[config.mk]
export PLATFORM = asap7
export DESIGN_NAME = irq_pending_ctrl
export DESIGN_NICKNAME = d
export VERILOG_FILES = /design/src/rtl/irq_pending_ctrl.sv
export SDC_FILE = /design/constraint.sdc
export NUM_CORES = 1
export LEC_CHECK = 0
export CORE_MARGIN = 3
export CORE_UTILIZATION = 45
export CORNER = WC
export DETAILED_ROUTE_END_ITERATION = 12
export DONT_BUFFER_PORTS = 1
export PLACE_DENSITY = 0.7
export SLEW_MARGIN = 20
export SYNTH_ARGS = -nofsm -noshare
export SYNTH_HDL_FRONTEND = slang
export SYNTH_SLANG_ARGS = --single-unit
[constraint.sdc]
# times in ps, capacitances in fF
create_clock -name clk -period 730 [get_ports clk]
set_clock_uncertainty 15 [all_clocks]
set_input_delay 0 -clock clk [delete_from_list [all_inputs] [get_ports clk]]
set_output_delay 0 -clock clk [all_outputs]
set_load 3 [all_outputs]
[src/rtl/irq_pending_ctrl.sv]
`default_nettype none
// ============================================================================
//  Module   : irq_pending_ctrl
//  Brief    : Captures request lines into a pending register, masks them,
//             presents the highest-index eligible request as an ID under a
//             valid/ready handshake and holds it in-service until EOI.
//  Revision : 1.0 - initial release
// ============================================================================
module irq_pending_ctrl #(
    parameter int N_REQ     = 4,
    parameter int ID_W      = 2,
    parameter int EDGE_MODE = 1
) (
    input  logic             clk,
    input  logic             rst_n,
    input  logic [N_REQ-1:0] req_i,
    input  logic [N_REQ-1:0] mask_i,
    output logic             irq_valid_o,
    input  logic             irq_ready_i,
    output logic [ID_W-1:0]  irq_id_o,
    output logic             in_service_o,
    input  logic             eoi_i,
    output logic [N_REQ-1:0] pending_o,
    output logic [N_REQ-1:0] ovf_o,
    input  logic             ovf_clr_i
);

    localparam logic [1:0] ST_IDLE    = 2'd0;
    localparam logic [1:0] ST_PRESENT = 2'd1;
    localparam logic [1:0] ST_SERVICE = 2'd2;

    localparam logic [N_REQ-1:0] ONE_LSB = {{(N_REQ-1){1'b0}}, 1'b1};

    logic [1:0]       state_q,      state_d;
    logic [N_REQ-1:0] pending_q,    pending_d;
    logic [N_REQ-1:0] ovf_q,        ovf_d;
    logic [ID_W-1:0]  irq_id_q,     irq_id_d;
    logic             irq_valid_q,  irq_valid_d;
    logic             in_service_q, in_service_d;

    logic [N_REQ-1:0] w_set;
    logic [N_REQ-1:0] w_clr;
    logic [N_REQ-1:0] w_ovf_evt;
    logic [N_REQ-1:0] w_eligible;
    logic [ID_W-1:0]  w_sel;
    logic             w_accept;

    // An accept clears exactly the bit of the ID currently being presented.
    assign w_accept   = (state_q == ST_PRESENT) && irq_ready_i;
    assign w_clr      = w_accept ? (ONE_LSB << irq_id_q) : '0;
    assign w_eligible = pending_q & ~mask_i;

    generate
        if (EDGE_MODE != 0) begin : g_edge
            logic [N_REQ-1:0] req_prev_q;

            // Previous request sample; cleared on reset so a request already
            // high at reset release is treated as a fresh edge.
            always_ff @(posedge clk) begin
                if (!rst_n) req_prev_q <= '0;
                else        req_prev_q <= req_i;
            end

            assign w_set     = req_i & ~req_prev_q;
            assign w_ovf_evt = w_set & pending_q & ~w_clr;
        end else begin : g_level
            // A held level re-sets pending every cycle, so overflow is meaningless.
            assign w_set     = req_i;
            assign w_ovf_evt = '0;
        end
    endgenerate

    // Highest-index eligible request wins; the later loop iteration overrides.
    always_comb begin
        w_sel = '0;
        for (int i = 0; i < N_REQ; i++) begin
            if (w_eligible[i]) w_sel = ID_W'(i);
        end
    end

    // Pending and sticky overflow next-state; a set beats a same-cycle clear,
    // and a new overflow event beats ovf_clr.
    always_comb begin
        pending_d = w_set | (pending_q & ~w_clr);
        ovf_d     = w_ovf_evt | (ovf_q & ~{N_REQ{ovf_clr_i}});
    end

    // Handshake FSM; outputs are computed here and registered below.
    always_comb begin
        state_d      = state_q;
        irq_id_d     = irq_id_q;
        irq_valid_d  = irq_valid_q;
        in_service_d = in_service_q;
        case (state_q)
            ST_IDLE: begin
                irq_valid_d  = 1'b0;
                in_service_d = 1'b0;
                if (|w_eligible) begin
                    irq_id_d    = w_sel;
                    irq_valid_d = 1'b1;
                    state_d     = ST_PRESENT;
                end
            end
            ST_PRESENT: begin
                // irq_id stays frozen here regardless of new requests or mask.
                if (irq_ready_i) begin
                    irq_valid_d  = 1'b0;
                    in_service_d = 1'b1;
                    state_d      = ST_SERVICE;
                end
            end
            ST_SERVICE: begin
                if (eoi_i) begin
                    in_service_d = 1'b0;
                    state_d      = ST_IDLE;
                end
            end
            default: begin
                irq_valid_d  = 1'b0;
                in_service_d = 1'b0;
                state_d      = ST_IDLE;
            end
        endcase
    end

    // State register with synchronous active-low reset.
    always_ff @(posedge clk) begin
        if (!rst_n) begin
            state_q      <= ST_IDLE;
            pending_q    <= '0;
            ovf_q        <= '0;
            irq_id_q     <= '0;
            irq_valid_q  <= 1'b0;
            in_service_q <= 1'b0;
        end else begin
            state_q      <= state_d;
            pending_q    <= pending_d;
            ovf_q        <= ovf_d;
            irq_id_q     <= irq_id_d;
            irq_valid_q  <= irq_valid_d;
            in_service_q <= in_service_d;
        end
    end

    assign irq_valid_o  = irq_valid_q;
    assign irq_id_o     = irq_id_q;
    assign in_service_o = in_service_q;
    assign pending_o    = pending_q;
    assign ovf_o        = ovf_q;

endmodule
`default_nettype wire

# After elaboration in Yosys (flattened, before gate mapping)
# Index checks and enable logic that the tools add are counted.
[totals]
register_bits = 18
in_bits = 13
output_inout_bits = 12
elab_cells = 47
[classes]
eq_ne = 5
shifts = 1
n_mux = 14
bitwise = 13
n_reduce_logical = 7
[ops]
columns = ["cell", "n"]
rows = [
  ["4-bit AND", 6],
  ["4-bit NOT", 4],
  ["2-bit two-way mux", 5],
  ["4-bit OR", 2],
  ["2-bit inequality test, second input constant", 3],
  ["2-bit case mux with 3 select lines", 1],
  ["2-bit AND reduction", 3],
  ["1-bit two-way mux", 5],
  ["4-bit two-way mux", 1],
  ["4-bit OR reduction", 1],
  ["1-bit by 2-bit left shift with 4-bit output, first input constant", 1],
  ["1-bit case mux with 3 select lines", 1],
  ["3-bit AND reduction", 1],
  ["2-bit by 1-bit == test with 1-bit output, second input constant", 1],
  ["2-bit == test, second input constant", 1],
  ["2-bit logical NOT", 1],
  ["1-bit case mux with 2 select lines", 1],
  ["1-bit logical AND", 1],
  ["1-bit NOT", 1],
]

# Depth between registers and ports, before layout
# Gate-level depths: netlist of run 1.
[depth]
ltp_word = 6
ltp_mapped = 6
mapped_depth_nobuf = 4

# Least setup slack after synthesis of run 1
# No wires, ideal clock.
[synth_timing]
kind = "reg2reg"
start = "reg pending_q[2] (netlist: pending_o[2])"
end = "reg irq_id_q[0] (netlist: irq_id_o[0])"
setup_ps = 27.3
t_arrival_ps = 265.8
required_ps = 687.7
slack_ps = 421.9
stages_incl_launch_ff = 6
n_path_buf = 1
synth_period_minus_slack_ps = 308.1
path_cell_list = "DFFHQNx1 OA22x2 AO21x2 NAND2x1 OA211x2 BUFx3"
[synth_between]
elab_chain_cells = 3
word_cells_on_any_way = 5
cone_classes = "mux (2); bitwise (1); reduce/logical (2)"
[synth_lines]
columns = ["element", "line_no", "rtl"]
rows = [
  ["from (decl)", "35", "logic [N_REQ-1:0] pending_q, pending_d;"],
  ["from (signal assigned)", "137", "pending_q <= pending_d;"],
  ["4-bit AND *", "51", "assign w_eligible = pending_q & ~mask_i;"],
  ["4-bit OR reduction or 2-bit two-way mux (tied branches)", "98, 77", ""],
  ["2-bit AND reduction (no line) or 2-bit two-way mux (tied branches)", "n/a", ""],
  ["to (signal assigned)", "139", "irq_id_q <= irq_id_d;"],
  ["to (decl)", "37", "logic [ID_W-1:0] irq_id_q, irq_id_d;"],
]
# Mark *: on every way between the ends. The rest lies on a longest branch, timed or not.
# A chain may end at the register's enable or synchronous reset.

# Worst setup path after layout of run 1
[layout_timing]
start = "reg state_q[1]"
end = "reg pending_q[3] (netlist: pending_o[3])"
[layout_between]
elab_chain_cells = 6
[layout_lines]
columns = ["element", "line_no", "rtl"]
rows = [
  ["from (decl)", "34", "logic [1:0] state_q, state_d;"],
  ["from (signal assigned)", "136", "state_q <= state_d;"],
  ["2-bit by 1-bit == test with 1-bit output", "49", "assign w_accept = (state_q == ST_PRESENT) && irq_ready_i;"],
  ["1-bit logical AND", "49", ""],
  ["4-bit two-way mux", "50", "assign w_clr = w_accept ? (ONE_LSB << irq_id_q) : '0;"],
  ["4-bit NOT", "84", "pending_d = w_set | (pending_q & ~w_clr);"],
  ["4-bit AND", "84", ""],
  ["4-bit OR", "84", ""],
]
# No other way between the ends.

==> impl_metrics.toml, run 1 <==
[setup_path]
crit_type = "reg -> reg"
critPathMaxFanout = 9
cp_data_arrival_time_ps = 431
cp-end-kind = "flip-flop"
required_ps = 784
cp-start-kind = "flip-flop"

[logic_synthesis]
synth_area_leader_cell = "DFFHQNx1"
synth_top_area_share_pct = 40.3
synth-seq-area-share_pct = 40.3
yosys-top-cells-area = "DFFHQNx1 (40%), AND5x2 (6.7%), AND2x2 (5.4%)"
syn_nets = 110
netlist_instances = 97
avgSynthCellArea_sq_um = 0.134
syn_area_sq_um = 13.0
yosys_warnings = 1
synth_seq_cells = 18
synth_cell_type_count = 29

[die]
die_width_um = 11.4
die-area_sq_um = 129
row_count = 19
pin_count = 25
start_util_pct = 47.5
core_sq_um = 27.4
die_h_um = 11.4

[clock_network]
root_buffer = "BUFx2"
cts.htree.levels = 1
tritoncts = "done"
clock_path_buffers = 2
path_clk_slew_ps = 50
cts_buffers = 3
clock_latency_ps = 67
clkSinkCount = 18

[sta]
maxSlewViolCount = 0
rsz0062_at_grt = "no"
timing.fmax_ghz = 2.65
period_minus_slack_ps = 377
tns_ps = 0
finalSetupViolCount = 0
hold_viol_final = 0
worst_pin_slew_ps = 168
slew_headroom_pct = 47.5
holdWs_ps = 2.95
min_period_over_period_pct = 51.6

[run]
max_cap_violations = 0

[finish]
final_util_pct = 61.4
layout.nets = 152
drive_gt1_share_pct = 58.0
instances_no_fill = 176
fillers = 157
diodes = 0
syn2layout_area_growth_pct = 29.3

[grt]
grt_pass1_wl_um = 452
grt_pass1_vias = 997
grt_max_degree = 23
grt-ovfl-total = 0
grt_usage_pct = 2.85

[routing]
viasPerCell = 5.71
drt-total-wl_um = 295
post_drt_wl_per_cell_um = 1.68
ant_nets = 0
via_count = 1005
firstDrtPassIters = 4
drcViolationCount = 0
drt_iter0_drc = 16

[placement]
numPortBuffers = 0
gp_congestion = 0.449
hpwl_um = 217
dp_cells = 127

[outcome]
outcome = "finished clean"

[power_and_ir_drop]
irDropWorstVdd_mv = 1.49
p_per_area_mw_per_mm2 = 3160
leakagePower_nw = 199

[min_path]
hold_path_class = "in -> reg"
## worst max-delay path: stages (launching register included)
cell and delay, ps:
DFFHQNx1 156, INVx5 26, OR5x1 80, AO22x2 46, AND2x4 27, BUFx2 28
## logic make-up (layout without fill, tap and decap cells)
group | count (synthesis) | after routing | synth area share [%]
AOI/OAI and AO/OA | 22 | 22 | 19.1
buffers and inverters | 27 | 68 | 14.6
and+or+nand+nor | 30 | 30 | 26.0
DFF | 18 | 18 | 40.3
## cell type report
type                            count  area, sq um  share of cell area, %
Multi-Input combinational cell     52         5.88                   34.9
Sequential cell                    18         5.25                   31.2
Timing Repair Buffer               45         3.28                   19.5
Tap cell                           38         1.11                   6.58
Inverter                           19        0.991                   5.89
Clock buffer                        4        0.335                   1.99
## placed cells by master (no fill, tap or decap), types with 2 or more instances in the layout
cell / instances
BUFx2: 48
DFFHQNx1: 18
INVx1: 15
AND2x2: 8
AND3x1: 7
OA21x2: 6
NOR2x1: 5
AO32x1: 4
AND5x2: 3
AO21x1: 3
INVx5: 2
OA22x2: 2
NAND2x1: 2
OA211x2: 2
## synth_stat cells
master and count:
DFFHQNx1 18, INVx1 15, AND2x2 8, AND3x1 7, OA21x2 6, NOR2x1 5
AO32x1 4, BUFx3 4, AND5x2 3, AO21x1 3, BUFx2 2, INVx5 2
NAND2x1 2, OA211x2 2, OA22x2 2, AND2x4 1, AO21x2 1, AO22x2 1
AO33x2 1, AOI21x1 1, BUFx12f 1, BUFx6f 1, INVx2 1, INVx3 1
NAND2x2 1, OAI21x1 1, OR2x2 1, OR3x1 1, OR5x1 1
## per-layer routing
layer	up-vias	routed length (um)	part of all wire [%]	global-route usage, %
M1	403	-	-	-
M2	529	91	31	4.62
M3	56	141	48	5.77
M4	17	47	16	2.40
M5	0	15	5.1	1.18
M6	0	0	0	0
M7	-	0	0	0
## worst paths after layout
check | from | end | slack [ps] | cells after the start
hold reg to reg | g_edge.req_prev_q[2] | ovf_o[2] | 94 | 2
hold / removal | eoi_i | state_q[1] | 3 | 5
setup reg to reg | state_q[1] | pending_o[3] | 353 | 5
setup / recovery | state_q[1] | pending_o[3] | 353 | 5
## registers in the layout, indices dropped and copies added (netlist names)
register           cells
in_service_o           1
g_edge.req_prev_q      4
irq_id_o               2
pending_o              4
irq_valid_o            1
state_q                2
ovf_o                  4
## what timing repair did
| action | 4_1_cts | 5_1_grt |
|---|---|---|
| hold buffers | 45 | 0 |
| setup buffers | 0 | 0 |
| endpoints found under the hold margin | 18 | 0 |
| resized for setup | 0 | 0 |
## power by group
part           internal [W]  leakage (nW)  switching (W)  total (W)
sequential        0.0000249          49.9     0.00000213  0.0000271
combinational    0.00000732           145     0.00000607  0.0000135
clock            0.00000525          4.71     0.00000735  0.0000126
## through the flow
stage               setup WS, ps  instance area, sq um  total power (W)
finish                       353                  16.8        0.0000532
global route                 346                  16.8        0.0000549
global placement             391                  13.2        0.0000367
floorplan                    422                  13.0        0.0000373
CTS                          355                  16.8        0.0000532
detailed placement           388                  13.2        0.0000369
No activity file was read; power rests on OpenSTA's default activity.
==> run 2, diff against run 1 <==
clock period = 350 ps   (was 730 ps; I/O delays follow)
==> impl_metrics.toml, run 2 (same netlist as run 1, synthesis figures left out) <==
[setup_path]
max_stage_delay_ps = 102
critPathMaxFanout = 7
rr_worst_depth = 6
timing.rr.end = "pending_o[3]"
cp_data_arrival_time_ps = 401
critPathBufInv = 3
worst-r2r-setup-slack_ps = 9
required_ps = 411
cp_cell_sequence = "BUFx6f -> INVx5 -> OR5x1 -> AO22x2 -> BUFx2 -> AND2x4"
cp-end-kind = "flip-flop"
crit_type = "reg -> reg"
cp-start-kind = "flip-flop"
r2r_start = "state_q[1]"
cp_top_family = "flip-flops"
cpMaxStageDelayCell = "DFFHQNx1"

[die]
start_util_pct = 47.5
die_width_um = 11.4
die-area_sq_um = 129
row_count = 19
die_h_um = 11.4
core_sq_um = 27.4
pin_count = 25

[sta]
rsz0062_at_grt = "no"
maxSlewViolCount = 0
tns_ps = 0
min_period_over_period_pct = 97.4
worst_pin_slew_ps = 131
hold_viol_final = 0
finalSetupViolCount = 0
slew_headroom_pct = 59.2
layout_setup_ws_ps = 9.20
period_minus_slack_ps = 341
timing.fmax_ghz = 2.93

[power_and_ir_drop]
p_per_area_mw_per_mm2 = 6520
power_w = 0.000111
irDropWorstVdd_mv = 3.92
leakagePower_nw = 205

[finish]
instances_no_fill = 178
final_common_cell = "BUFx2"
layout.nets = 154
final_util_pct = 62.2
layout_common_cells = "BUFx2 (49), DFFHQNx1 (18), INVx1 (15)"
drive_gt1_share_pct = 58.6
fillers = 153
syn2layout_area_growth_pct = 31.0
diodes = 0
seq_area_sq_um = 5.25
multi_input_area_sq_um = 5.88

[routing]
drt_iter0_drc = 7
via_count = 978
ant_nets = 0
firstDrtPassIters = 4
drt-total-wl_um = 300
post_drt_wl_per_cell_um = 1.69
drcViolationCount = 0
viasPerCell = 5.49

[clock_network]
cts_buffers = 3
root_buffer = "BUFx2"
cts.htree.levels = 1
clock_latency_ps = 69
clock_path_buffers = 2
clkSinkCount = 18
tritoncts = "done"
path_clk_slew_ps = 53

[min_path]
hold_depth = 4
min_to = "ovf_o[3]"
hold_path_class = "in -> reg"
min-delay-start = "req_i[3]"

[placement]
hpwl_um = 225
pre_cts_slack_ps = 37.0
dp_cells = 130
numPortBuffers = 0
gp_congestion = 0.451

[grt]
grt_max_degree = 23
grt-ovfl-total = 0
grt_pass1_vias = 1011
grt_usage_pct = 2.89
grt_pass1_wl_um = 466

[outcome]
outcome = "finished clean"

[run]
max_cap_violations = 0
run 2: changes by cell type in the layout (fill, tap and decap cells not counted), sizes merged:
cell  change
BUF       +2
run 2: layer usage:
layer | vias to the layer above | wire length [um] | GRT usage [%]
M7 | - | 0 | 0
M4 | 15 | 40 | 2.43
M1 | 407 | - | -
M6 | 0 | 0 | 0
M2 | 513 | 102 | 5.06
M3 | 43 | 143 | 5.80
M5 | 0 | 14 | 0.828
run 2: where the power goes:
group / leakage, nW / internal (W) / switching, W
logic: 151 / 0.0000154 / 0.0000136
registers: 49.9 / 0.0000519 / 0.00000377
clock network: 4.71 / 0.0000109 / 0.0000154
total: 205 / 0.0000783 / 0.0000328
run 2: how the worst max path moves through the flow:
stage,start,to,slack (ps),cells past startpoint
floorplan,pending_o[2],irq_id_o[0],42,5
global placement,state_q[1],pending_o[3],39,5
detailed placement,state_q[1],pending_o[3],37,5
CTS,state_q[1],pending_o[3],9,6
global route,state_q[1],irq_valid_o,1,7
finish,state_q[1],pending_o[3],9,6
run 2: per-stage QoR:
stage	instance area, sq um	hold slack [ps]
5_1_grt	17.1	0.992
6_report	17.1	2.98
3_3_place_gp	13.5	-8.49
4_1_cts	17.1	1.97
2_1_floorplan	13.0	-4.05
3_5_place_dp	13.5	-7.58
run 2: cell type report:
class,instances,area share (%)
sequential,18,30.8
tap,38,6.50
multi-input combinational,52,34.4
inverter,19,5.81
clock buffer,4,1.97
timing repair buffer,47,20.5
run 2: worst min-delay path: stages:
cell and delay (ps):
BUFx2 23, BUFx2 30, AND3x1 23, AO33x2 37
run 2: repair_timing:
item                                   4_1_cts  5_1_grt
gates resized for setup                      0        0
endpoints found under the hold margin       18        0
setup endpoints to repair                    0        0
hold buffers                                44        0
setup buffers                                0        0
==> run 3, diff against run 2 <==
ABC_AREA = 1   (was default)
==> impl_metrics.toml, run 3 <==
[routing]
drt_iter0_drc = 17
ant_nets = 0
drt-total-wl_um = 278
viasPerCell = 5.11
via_count = 981
post_drt_wl_per_cell_um = 1.45
firstDrtPassIters = 4
wl_m2_um = 101
drcViolationCount = 0
wl_m4_um = 48
wl_m3_um = 113

[placement]
gp_congestion = 0.443
hpwl_um = 220
numPortBuffers = 0
placed_area_sq_um = 14.0

[logic_synthesis]
synth_area_leader_cell = "DFFHQNx1"
synth_cell_type_count = 17
synth_seq_cells = 18
async_flop_share_pct = 0
yosys-top-cells-area = "DFFHQNx1 (40%), AOI21x1 (9.9%), OAI21x1 (9.9%)"
avgSynthCellArea_sq_um = 0.123
synth_top_area_share_pct = 40.3
synthTopCellsByCount = "INVx1 (20), DFFHQNx1 (18), NAND2x1 (14), NOR2x1 (13)"
syn_area_sq_um = 13.0
synth-seq-area-share_pct = 40.3
yosysMostFrequentCell = "INVx1"
dominantRegCellSynth = "DFFHQNx1"
yosys_warnings = 1
netlist_instances = 106
syn_nets = 119

[sta]
rsz0062_at_grt = "no"
finalSetupViolCount = 0
min_period_over_period_pct = 95.8
timing.fmax_ghz = 2.98
period_minus_slack_ps = 335
maxSlewViolCount = 0
hold_viol_final = 0
slew_headroom_pct = 35.4
holdWs_ps = 1.79
tns_ps = 0
worst_pin_slew_ps = 207

[run]
max_cap_violations = 0

[setup_path]
cp_data_arrival_time_ps = 372
cp_cell_sequence = "OAI22x1 -> BUFx2 -> BUFx2 -> OAI21x1 -> BUFx2 -> AOI21x1 -> BUFx2"
cpMostUsedCell = "BUFx2"
cp_top_family = "buffers and inverters"
r2r_start = "pending_o[3]"
critPathMaxFanout = 4
critPathBufInv = 4
required_ps = 387
max_stage_delay_ps = 110
cp-startpoint = "pending_o[3]"
cp-start-kind = "flip-flop"
crit_type = "reg -> reg"
cpMaxStageDelayCell = "DFFHQNx1"
cp-end-kind = "flip-flop"

[grt]
grt_pass1_vias = 1011
grt-ovfl-total = 0
grt_pass1_wl_um = 439
grt_max_degree = 12
grt_usage_pct = 2.73

[power_and_ir_drop]
irDropWorstVdd_mv = 2.96
p_per_area_mw_per_mm2 = 6100
leakagePower_nw = 194

[outcome]
outcome = "finished clean"

[finish]
layout_common_cells = "BUFx2 (50), INVx1 (20), DFFHQNx1 (18)"
final_util_pct = 64.2
final_area_sq_um = 17.6
final_common_cell = "BUFx2"
layout.nets = 169
drive_gt1_share_pct = 39.6
syn2layout_area_growth_pct = 35.2
diodes = 0

[die]
die_h_um = 11.4
pin_count = 25
row_count = 19
start_util_pct = 47.5
die-area_sq_um = 129
core_sq_um = 27.4
die_width_um = 11.4

[min_path]
hold_path_class = "in -> reg"
min-delay-start = "eoi_i"

[clock_network]
clock_path_buffers = 2
path_clk_slew_ps = 45
cts_buffers = 3
tritoncts = "done"
clock_latency_ps = 65
clkSinkCount = 18
cts.htree.levels = 1
root_buffer = "BUFx2"
==> run 3: per-layer routing <==
metal  vias to the layer above  global-route usage [%]  share of wire [%]
M7                           -                       0                  0
M6                           0                       0                  0
M4                          12                    2.49                 17
M5                           0                    1.12                5.4
M2                         504                    4.95                 36
M1                         422                       -                  -
M3                          43                    4.94                 41
==> run 3: worst reg2reg max path: cells and delay by family (launching register included) <==
kind                   cells  stage delay (ps)
buffers and inverters      4              134
flip-flops                 1              110
AO/OA/AOI/OAI              3               63
==> run 3: stage by stage <==
| stage | power (W) | worst slack, ps | instances |
|---|---|---|---|
| after floorplan | 0.0000773 | 71.9 | 106 |
| after CTS | 0.000108 | 7.50 | 191 |
| after global placement | 0.0000789 | 60.1 | 142 |
| after global routing | 0.000111 | 3.10 | 192 |
| final | 0.000107 | 14.8 | 192 |
| after detailed placement | 0.0000792 | 54.8 | 142 |
==> run 3: cell families (layout without fill, tap and decap cells) <==
group | after synthesis | in the layout | share of synthesized area, %
buffers and inverters | 24 | 72 | 9.07
and+or+nand+nor | 36 | 36 | 25.5
AOI/OAI and AO/OA | 28 | 28 | 25.1
DFF | 18 | 18 | 40.3
==> run 3: path summary, 6_finish.rpt <==
check | depth (start not counted) | slack [ps] | to
setup / recovery | 7 | 15 | irq_valid_o
hold / removal | 6 | 2 | in_service_o
setup reg to reg | 7 | 15 | irq_valid_o
hold reg to reg | 1 | 71 | in_service_o
==> run 3: layout make-up <==
type                       instances  area (sq um)
clock buffer                       3         0.219
fill                             145          9.83
inverter                          22          1.01
multi-input combinational         64          6.59
sequential                        18          5.25
tap                               38          1.11
timing repair buffer              47          3.43
==> run 3: timing repair <==
action                                  in CTS  in global routing
endpoints found under the setup margin       0                  1
setup buffers                                0                  1
gates resized for setup                      0                  0
hold buffers                                46                  0
hold endpoints to repair                    18                  0
==> run 3: where the power goes <==
group | internal, W | switching (W) | total (W)
Clock | 0.00000694 | 0.0000138 | 0.0000207
Combinational | 0.0000135 | 0.0000178 | 0.0000315
Sequential | 0.0000518 | 0.00000320 | 0.0000551
